File: config.mk
export PLATFORM = ihp-sg13g2
export DESIGN_NAME = bus_arbiter_lv1_lv2
export DESIGN_NICKNAME = d
export VERILOG_FILES = /design/src/rtl/bus_arbiter_lv1_lv2.sv
export SDC_FILE = /design/constraint.sdc
export NUM_CORES = 1
export LEC_CHECK = 0
export BUFFER_PORTS_ARGS = -buffer_cell sg13g2_buf_4
export CORE_AREA = 20 20 83 86
export DETAILED_ROUTE_END_ITERATION = 16
export DIE_AREA = 0 0 103 106
export GPL_ROUTABILITY_DRIVEN = 0
export PLACE_DENSITY = 0.31
export SETUP_SLACK_MARGIN = 0.5
export SYNTH_ARGS = -nofsm -noshare
export SYNTH_HDL_FRONTEND = slang
export SYNTH_SLANG_ARGS = --single-unit
File: constraint.sdc
create_clock -name clk -period 1.15 [get_ports clk]
set_clock_uncertainty 0.1 [all_clocks]
set_input_delay 0.1725 -clock clk [delete_from_list [all_inputs] [get_ports clk]]
set_output_delay 0.1725 -clock clk [all_outputs]
set_load 0.02 [all_outputs]
File: src/rtl/bus_arbiter_lv1_lv2.sv
// Per-core owner arbiter for the shared lv1<->lv2 bus: grants il, dl or snoop one at a time, non-preemptive.
// Define BUS_ARB_LV1_LV2_TIMEOUT_EN to force release of an owner that holds the bus beyond MAX_HOLD cycles.
module bus_arbiter_lv1_lv2 #(
  parameter int HOLD_CNT_WID   = 8,
  parameter int MAX_HOLD       = 200,
  parameter bit SNOOP_PRIORITY = 1'b1
) (
  input  logic clk,
  input  logic rst_n,
  input  logic bus_lv1_lv2_req_proc_il,
  input  logic bus_lv1_lv2_req_proc_dl,
  input  logic bus_lv1_lv2_req_snoop,
  output logic bus_lv1_lv2_gnt_proc_il,
  output logic bus_lv1_lv2_gnt_proc_dl,
  output logic bus_lv1_lv2_gnt_snoop,
  output logic bus_lv1_lv2_busy,
  output logic bus_lv1_lv2_timeout_err
);

  typedef enum logic [1:0] {IDLE = 2'd0, OWN_IL = 2'd1, OWN_DL = 2'd2, OWN_SNP = 2'd3} state_e;
  typedef enum logic [1:0] {SLOT_IL = 2'd0, SLOT_DL = 2'd1, SLOT_SNP = 2'd2} slot_e;

  if (MAX_HOLD >= (1 << HOLD_CNT_WID)) begin : g_bad_max_hold
    $error("MAX_HOLD must fit in the hold counter");
  end

  // With snoop priority the pointer only rotates il/dl; a snoop win leaves it where it was.
  function automatic slot_e slot_after(input slot_e s, input slot_e cur);
    slot_e nxt;
    nxt = cur;
    if (SNOOP_PRIORITY) begin
      if (s == SLOT_IL)      nxt = SLOT_DL;
      else if (s == SLOT_DL) nxt = SLOT_IL;
    end else begin
      unique case (s)
        SLOT_IL: nxt = SLOT_DL;
        SLOT_DL: nxt = SLOT_SNP;
        default: nxt = SLOT_IL;
      endcase
    end
    return nxt;
  endfunction

  state_e                  state_q, state_d;
  slot_e                   rr_ptr_q, rr_ptr_d;
  logic [HOLD_CNT_WID-1:0] hold_cnt_q, hold_cnt_d;
  logic [2:0]              gnt_q, gnt_d;
  logic                    busy_q, busy_d;
  slot_e                   win_slot;
  logic                    win_valid;
  logic                    owner_req;

  wire req_il  = bus_lv1_lv2_req_proc_il;
  wire req_dl  = bus_lv1_lv2_req_proc_dl;
  wire req_snp = bus_lv1_lv2_req_snoop;

  // NOTE: every signal written in an always_comb gets a default first, so no path can infer a latch.
  always_comb begin
    win_valid = 1'b1;
    win_slot  = SLOT_IL;
    if (SNOOP_PRIORITY) begin
      if (req_snp)               win_slot = SLOT_SNP;
      else if (req_il && req_dl) win_slot = rr_ptr_q;
      else if (req_il)           win_slot = SLOT_IL;
      else if (req_dl)           win_slot = SLOT_DL;
      else                       win_valid = 1'b0;
    end else begin
      unique case (rr_ptr_q)
        SLOT_IL: begin
          if (req_il)       win_slot = SLOT_IL;
          else if (req_dl)  win_slot = SLOT_DL;
          else if (req_snp) win_slot = SLOT_SNP;
          else              win_valid = 1'b0;
        end
        SLOT_DL: begin
          if (req_dl)       win_slot = SLOT_DL;
          else if (req_snp) win_slot = SLOT_SNP;
          else if (req_il)  win_slot = SLOT_IL;
          else              win_valid = 1'b0;
        end
        default: begin
          if (req_snp)      win_slot = SLOT_SNP;
          else if (req_il)  win_slot = SLOT_IL;
          else if (req_dl)  win_slot = SLOT_DL;
          else              win_valid = 1'b0;
        end
      endcase
    end
  end

`ifdef BUS_ARB_LV1_LV2_TIMEOUT_EN
  localparam logic [HOLD_CNT_WID-1:0] MAX_HOLD_C = HOLD_CNT_WID'(MAX_HOLD);
  logic terr_q, terr_d;
`endif

  always_comb begin
    state_d    = state_q;
    rr_ptr_d   = rr_ptr_q;
    hold_cnt_d = hold_cnt_q;
`ifdef BUS_ARB_LV1_LV2_TIMEOUT_EN
    terr_d     = 1'b0;
`endif
    owner_req  = (state_q == OWN_IL  && req_il) ||
                 (state_q == OWN_DL  && req_dl) ||
                 (state_q == OWN_SNP && req_snp);
    if (state_q == IDLE) begin
      if (win_valid) begin
        state_d    = state_e'(win_slot + 2'd1);
        rr_ptr_d   = slot_after(win_slot, rr_ptr_q);
        hold_cnt_d = '0;
      end
    end else begin
      hold_cnt_d = (hold_cnt_q == '1) ? hold_cnt_q : hold_cnt_q + HOLD_CNT_WID'(1);
      if (!owner_req) begin
        state_d = IDLE;
`ifdef BUS_ARB_LV1_LV2_TIMEOUT_EN
      end else if (hold_cnt_q == MAX_HOLD_C) begin
        state_d  = IDLE;
        terr_d   = 1'b1;
        rr_ptr_d = slot_after(slot_e'(state_q - 2'd1), rr_ptr_q);
`endif
      end
    end
    gnt_d  = {state_d == OWN_SNP, state_d == OWN_DL, state_d == OWN_IL};
    busy_d = |gnt_d;
  end

  // NOTE: sequential state uses non-blocking assignments only, so every flop samples pre-edge values.
  always_ff @(posedge clk or negedge rst_n) begin
    if (!rst_n) begin
      state_q    <= IDLE;
      rr_ptr_q   <= SLOT_IL;
      hold_cnt_q <= '0;
      gnt_q      <= '0;
      busy_q     <= 1'b0;
`ifdef BUS_ARB_LV1_LV2_TIMEOUT_EN
      terr_q     <= 1'b0;
`endif
    end else begin
      state_q    <= state_d;
      rr_ptr_q   <= rr_ptr_d;
      hold_cnt_q <= hold_cnt_d;
      gnt_q      <= gnt_d;
      busy_q     <= busy_d;
`ifdef BUS_ARB_LV1_LV2_TIMEOUT_EN
      terr_q     <= terr_d;
`endif
    end
  end

  assign bus_lv1_lv2_gnt_proc_il = gnt_q[0];
  assign bus_lv1_lv2_gnt_proc_dl = gnt_q[1];
  assign bus_lv1_lv2_gnt_snoop   = gnt_q[2];
  assign bus_lv1_lv2_busy        = busy_q;
`ifdef BUS_ARB_LV1_LV2_TIMEOUT_EN
  assign bus_lv1_lv2_timeout_err = terr_q;
`else
  assign bus_lv1_lv2_timeout_err = 1'b0;
`endif

endmodule
* After elaboration in Yosys (flattened, before gate mapping)
Index checks and enable logic that the tools add are counted.
** Word-level totals
- Flip-flop bits (word level) :: 8
- Input port bits :: 5
- Output and inout bits :: 5
- Logic and storage cells :: 36
** Cells by class
- Add/sub/neg operators :: 1
- Equality and inequality tests :: 7
- Mux-type cells :: 13
- Reductions and logical operators :: 11
** Operators by type and width (number)
- $mux W2 :: 7
- $eq A2 B2 Y1 const B :: 4
- $eq A2 B1 Y1 const B :: 3
- $mux W1 :: 6
- $logic_and A1 B1 Y1 :: 4
- $logic_not A2 Y1 :: 2
- $reduce_and A3 Y1 :: 1
- $reduce_or A3 Y1 :: 1
- $add A2 B1 Y2 const B :: 1
- $logic_or A1 B1 Y1 :: 2
- $reduce_bool A2 Y1 :: 1

* Depth between registers and ports, before layout
Gate-level depths: netlist of run 1.
- Depth in word-level cells :: 9
- Mapped depth :: 3

* Worst setup path after synthesis of run 1
No wires, ideal clock.
- Path type :: register to register
- Start :: reg state_q[0]
- End :: reg state_q[1]
- Arrival time :: 437 ps
- Data required time :: 923 ps
- Setup slack :: 486 ps
- Cell stages (with the launch flop) :: 4
- Buffers on the path :: 0
- Clock period less this slack :: 664 ps
- Cells stage by stage :: dfrbpq_1 -> xnor2_1 -> nand2_2 -> o21ai_1
** Between the ends
- Longest elaborated chain between the ends :: 6
- Elaborated cells on any way between the ends :: 11
- Classes of those cells :: eq/ne (3); mux (2); reduce/logical (6)
** Ends and longest elaborated chain
- start, declared :: RTL line 44 : state_e state_q, state_d;
- start signal, assigned :: RTL line 140 : state_q <= state_d;
- $eq A2 B1 Y1 or $eq A2 B2 Y1 (tied branches) :: RTL line 103, 104
- $logic_and A1 B1 Y1 (on tied branches) :: RTL line 103, 104
- $logic_or A1 B1 Y1 :: RTL line 103 : owner_req = (state_q == OWN_IL && req_il) ||
- $logic_or A1 B1 Y1 :: RTL line 104 : (state_q == OWN_DL && req_dl) ||
- $mux W2 :: RTL line 114 : if (!owner_req) begin
- $mux W2 (*) :: RTL line 106 : if (state_q == IDLE) begin
- via state_d[1] :: RTL line 44
Mark *: on every way through the listed nets, which the timed path passes. The rest lies on a longest branch.
A chain may end at the register's enable or synchronous reset.

* Worst setup path in the final report of run 1
- Start :: reg state_q[1]
- End :: reg state_q[1]
Same word-level chain as after synthesis.

==> results_dict.tcl, run 1 <==
set metrics [dict create \
    synth_top_area_share 0.622 \
    tap_cells 0 \
    syn_nets 35 \
    crit_start "state_q[1]" \
    cp-endpoint "state_q[1]" \
    max_stage_delay_ns 0.22 \
    start_util 0.146 \
    tightest_slew_ns 0.0903 \
    holdWs_ns 0.0958 \
    clkTransAtPathRegs_ns 0.04 \
    drcViolationCount 0 \
    synth_compound_area_frac 0.0822 \
    syn_area_um2 552 \
    antenna_found_initial 0 \
    ys_warn_count 1 \
    cts_tree "built" \
    grt-ovfl-total 0 \
    chipHeight_um 106 \
    cts_buffers 3 \
    synthXorXnorAreaFrac 0.0263 \
    fin_crit_sh 0.602 \
    rr_startpoint "state_q[1]" \
    fanout_violations 0 \
    slew_headroom 0.964 \
    totalWireLength_um 994 \
    hold_depth 3 \
    ys_ff_latch 7 \
    cp_cell_sequence "xnor2_1 -> nand2_2 -> o21ai_1" \
    first_pass_iters 2 \
    io_buffers 8 \
    yosysSeqAreaShare 0.622 \
    cts_num_sinks 7 \
    syn_avg_cell_area_um2 18.4 \
    synth_cell_types 15 \
    powerDensity_nw_per_um2 1240 \
    antenna_cells 0 \
    clk_path_buf_depth 2 \
    grt_max_degree 8 \
    rsz0062_at_grt "yes" \
    synthSimpleGateAreaFrac 0.224 \
    syn_to_final_growth_pct 38.2 \
    drv_cap 0 \
    track_usage 0.0152 \
    yosys-mux-area-fraction 0 \
    fin_crit_ns 0.692 \
    drt-metal2-wl_um 455 \
    hold_viol 0 \
    final.setup.tns_ns 0 \
    dp_cells 37 \
    max-vdd-ir-drop_mv 4.79 \
    io_pins 10 \
    ant_nets 0 \
    viasPerCell 5.17 \
    reg2reg_slack_ns 0.46 \
    num-nets-final 48 \
    finalMaxSlewViolations 0 \
    finalNonFillerCells 42 \
    core_area_um2 3770 \
    yosys.area.top_type "dfrbpq_1" \
    post-place-ws_ns 0.429 \
    setup_viol 0 \
    hold_class "in -> reg" \
    synth_comb_area_leader "simple AND/OR/NAND/NOR gates" \
    fin_area_um2 762 \
    dpl_cell_area_um2 662 \
    r2r_end "state_q[1]" \
    fmax_mhz 1440 \
    die-area_um2 10900 \
    grt_pass1_vias 253 \
    wl_metal3_um 534 \
    crit_required_ns 1.07 \
    status "finished, final reports clean" \
    cp_slowest_cell "dfrbpq_2" \
    cp.arrival_ns 0.62 \
    reg2regPathDepth 3 \
    worst_slack_ns 0.458 \
    synth_cells 30 \
    dp_hpwl_um 799 \
    root_buffer "buf_2" \
    placementRows 16 \
    cp-end-kind "flop" \
    p_leak_nw 191 \
    min_from "bus_lv1_lv2_req_proc_dl" \
    die_w_um 103 \
    h-tree-depth 1 \
    synth_area_leaders "dfrbpq_1 (62%), nor2_1 (5.3%), a21oi_1 (4.9%), nand2b_1 (4.9%), o21ai_1 (3.3%)" \
    startpoint_type "flop" \
    crit_type "reg -> reg" \
    drt_iter0_markers 6 \
    vias 217 \
    grt_first_pass_wirelength_mm 1.56 \
    wl_metal4_um 5 \
    wl_per_cell_um 23.7 \
    insertion_delay_ns 0.15 \
    drive_above_1_share 0.524 \
    worstPathMaxFanout 4 \
]
cells by family after synthesis:
family / Yosys count
compound gates: 5
xor+xnor: 1
buf+inv: 3
flops: 7
other cells: 1
simple gates: 13
power breakdown:
part	switching, mW	internal [mW]
Clock	0.0521	0.0540
Sequential	0.0596	0.483
Combinational	0.118	0.180
Total	0.229	0.717
per-stage QoR:
step           utilization  total power [mW]
6_report             0.202             0.947
5_1_grt              0.202             0.994
4_1_cts              0.198             0.941
3_5_place_dp         0.175             0.763
3_3_place_gp         0.175             0.763
2_1_floorplan            -             0.658
layout make-up:
type	count	area, µm²
Tie cell	1	7.26
Clock inverter	1	5.44
Multi-Input combinational cell	19	201
Inverter	2	10.9
Clock buffer	3	27.2
Fill cell	281	3010
Sequential cell	7	350
Timing Repair Buffer	9	160
synthesized netlist by cell type:
master and number:
nor2_1 4, nor3_2 1, inv_1 2, nand2b_2 1, nand3_1 1, nand2b_1 3, buf_1 1, o21ai_1 2
xnor2_1 1, nand2_2 1, nor2b_1 1, tielo 1, a21oi_1 3, dfrbpq_1 7, nand2_1 1
layer usage:
layer	share of wire	GRT usage	up-vias
Metal5	0	0	-
Metal3	0.54	0.0290	2
Metal4	0.0050	0	0
Metal2	0.46	0.0322	93
Metal1	-	-	122
cells in the final DEF (no fill, tap or decap):
cell | Yosys | layout
a21oi_1 | 3 | 2
a21oi_2 | 0 | 1
buf_1 | 1 | 1
buf_2 | 0 | 3
buf_4 | 0 | 4
buf_8 | 0 | 4
dfrbpq_1 | 7 | 3
dfrbpq_2 | 0 | 4
inv_1 | 2 | 3
nand2_2 | 1 | 2
nand2b_1 | 3 | 2
nand2b_2 | 1 | 2
nand3_1 | 1 | 1
nor2_1 | 4 | 3
nor2_2 | 0 | 1
nor2b_1 | 1 | 1
nor3_2 | 1 | 1
o21ai_1 | 2 | 2
tielo | 1 | 1
xnor2_1 | 1 | 1
how the worst min path moves through the flow:
stage	to	slack [ns]
floorplan	gnt_q[2]	0.16
global placement	rr_ptr_q[0]	0.21
detailed placement	rr_ptr_q[0]	0.21
CTS	gnt_q[0]	0.1
global route	gnt_q[1]	0.1
finish	gnt_q[1]	0.1
state kept, by name (all words and copies together), names as in the netlist:
register          flops
gnt_q                 3
bus_lv1_lv2_busy      1
rr_ptr_q              1
state_q               2
worst max-delay path, delay by kind of cell (launching register included):
| family | cells | cell delay, ns |
|---|---|---|
| DFF | 1 | 0.22 |
| xor gates and xnor gates | 1 | 0.11 |
| and+or+nand+nor | 1 | 0.10 |
| AOI/OAI and AO/OA | 1 | 0.05 |
timing repair:
| action | in CTS | in global routing |
|---|---|---|
| pin swaps | 1 | 0 |
| endpoints found under the setup margin | 11 | 11 |
| setup buffers | 1 | 0 |
| resized for setup | 7 | 4 |
| hold buffers | 0 | 0 |
| gates cloned | 0 | 0 |
Note: power is estimated with default switching activity, not from simulation.
==> run 2: changes to the inputs <==
- clock period: 1.15 -> 0.8 ns (I/O delays scaled with it)
==> run 2 against run 1 <==
Net effect:
- cell count rose by 2.4%
- die area did not move
- total power rose by 46%
- first-iteration DRC count rose to 3.5 times the previous value
- via count rose by 0.92%
- cell area rose by 2.9%
- critical path type unchanged
- clock power rose by 45%
- core utilization rose by 0.58 points
- combinational power rose by 49%
==> results_dict.tcl, run 2 (synthesis gave the netlist of run 1 again) <==
set metrics [dict create \
    worstPathMaxFanout 4 \
    largest_reg_flops 3 \
    viasPerCell 5.09 \
    fmax_mhz 1460 \
    drcViolationCount 0 \
    chipHeight_um 106 \
    startpoint_type "flop" \
    die_w_um 103 \
    grt_max_degree 8 \
    internal-power_mw 1.05 \
    antenna_cells 0 \
    cp_cell_sequence "xnor2_1 -> nand2_2 -> o21ai_1" \
    reg.largest.list "gnt_q x3, state_q x2" \
    track_usage 0.0143 \
    root_buffer "buf_2" \
    crit_start "state_q[1]" \
    tightest_slew_ns 0.0943 \
    cp_slowest_cell "dfrbpq_2" \
    grt-ovfl-total 0 \
    crit_required_ns 0.72 \
    io_pins 10 \
    h-tree-depth 1 \
    multi_input_area_um2 201 \
    final.setup.tns_ns 0 \
    die-area_um2 10900 \
    cts_num_sinks 7 \
    cp-end-kind "flop" \
    hold_viol 0 \
    io_buffers 8 \
    status "finished, final reports clean" \
    pwr-share-seq 0.567 \
    grt_pass1_vias 246 \
    swShare 0.240 \
    syn_to_final_growth_pct 42.1 \
    slew_headroom 0.962 \
    drv_cap 0 \
    rr_startpoint "state_q[1]" \
    max-vdd-ir-drop_mv 3.70 \
    r2r_end "state_q[0]" \
    p_leak_nw 192 \
    wl_metal4_um 0 \
    cp.arrival_ns 0.60 \
    largest_register "gnt_q" \
    clockPowerShare 0.112 \
    insertion_delay_ns 0.15 \
    wl_metal3_um 537 \
    fin_crit_sh 0.858 \
    grt_first_pass_wirelength_mm 1.48 \
    register_area_um2 356 \
    totalWireLength_um 983 \
    reg2reg_slack_ns 0.11 \
    fin_crit_ns 0.686 \
    fin_area_um2 784 \
    tap_cells 0 \
    cts_buffers 3 \
    wl_per_cell_um 22.9 \
    core_area_um2 3770 \
    powerDensity_nw_per_um2 1760 \
    dpl_cell_area_um2 680 \
    drive_above_1_share 0.581 \
    first_pass_iters 2 \
    setup_viol 0 \
    ant_nets 0 \
    max_stage_delay_ns 0.21 \
    num-nets-final 49 \
    final_common_cell "dfrbpq_2" \
    vias 219 \
    dp_hpwl_um 799 \
    drt_iter0_markers 21 \
    placementRows 16 \
    crit_buf_inv 0 \
    top_layer "Metal3" \
    switchingPower_uw 332 \
    clk_path_buf_depth 2 \
    crit_type "reg -> reg" \
    drt-metal2-wl_um 446 \
    cp_top_family "flip-flops" \
    hold_class "in -> async" \
    reg2regPathDepth 3 \
    start_util 0.146 \
    cts_tree "built" \
    finalMaxSlewViolations 0 \
    p_comb_frac 0.321 \
    fillCellCount 269 \
    antenna_found_initial 0 \
    clkTransAtPathRegs_ns 0.04 \
    final_cell_mix "dfrbpq_2 (7), buf_8 (5)" \
    rsz0062_at_grt "yes" \
    fanout_violations 0 \
]
-- run 2: changes by cell type in the layout (fill, tap and decap cells not counted), sizes merged --
cell,before,now
buf,12,13
-- run 2: power groups by stage --
stage	clock, mW	sequential, mW	combinational (mW)
finish	0.154	0.784	0.443
global route	0.174	0.794	0.476
CTS	0.164	0.783	0.436
detailed placement	0	0.781	0.343
global placement	0	0.783	0.347
floorplan	0	0.809	0.167
-- run 2: cell type report --
type                    instances  area share
repair buffers                 10       0.225
tie cells                       1     0.00926
clock inverters                 1     0.00694
multi-input cells              19       0.257
flip-flops and latches          7       0.454
clock buffers                   3      0.0347
inverters                       2      0.0139
-- run 2: repair_timing --
action	CTS	global route
setup buffers	2	0
cloned	0	0
endpoints found under the hold margin	0	0
pin swaps	1	1
hold buffers	0	0
setup endpoints to repair	15	11
gates resized for setup	5	2
-- run 2: worst max path at each step --
stage	slack (ns)	cells past startpoint	to
after floorplan	0.18	3	rr_ptr_q[0]
after global placement	0.12	3	state_q[1]
after detailed placement	0.13	3	state_q[0]
after CTS	0.11	3	state_q[0]
after global routing	0.09	3	state_q[0]
final	0.11	3	state_q[0]
-- run 2: per-layer routing --
metal | global-route usage | vias up
Metal1 | - | 124
Metal2 | 0.0308 | 95
Metal3 | 0.0267 | 0
Metal4 | 0 | 0
Metal5 | 0 | -
-- run 2: per-stage QoR --
stage	power (mW)	std cells	utilization	hold slack, ns	setup slack, ns
global placement	1.13	37	0.180	0.206	0.125
floorplan	0.976	30	-	0.116	0.176
detailed placement	1.12	37	0.180	0.202	0.131
CTS	1.38	43	0.205	0.0351	0.111
finish	1.38	43	0.208	0.0385	0.114
global route	1.44	43	0.208	0.0311	0.0864
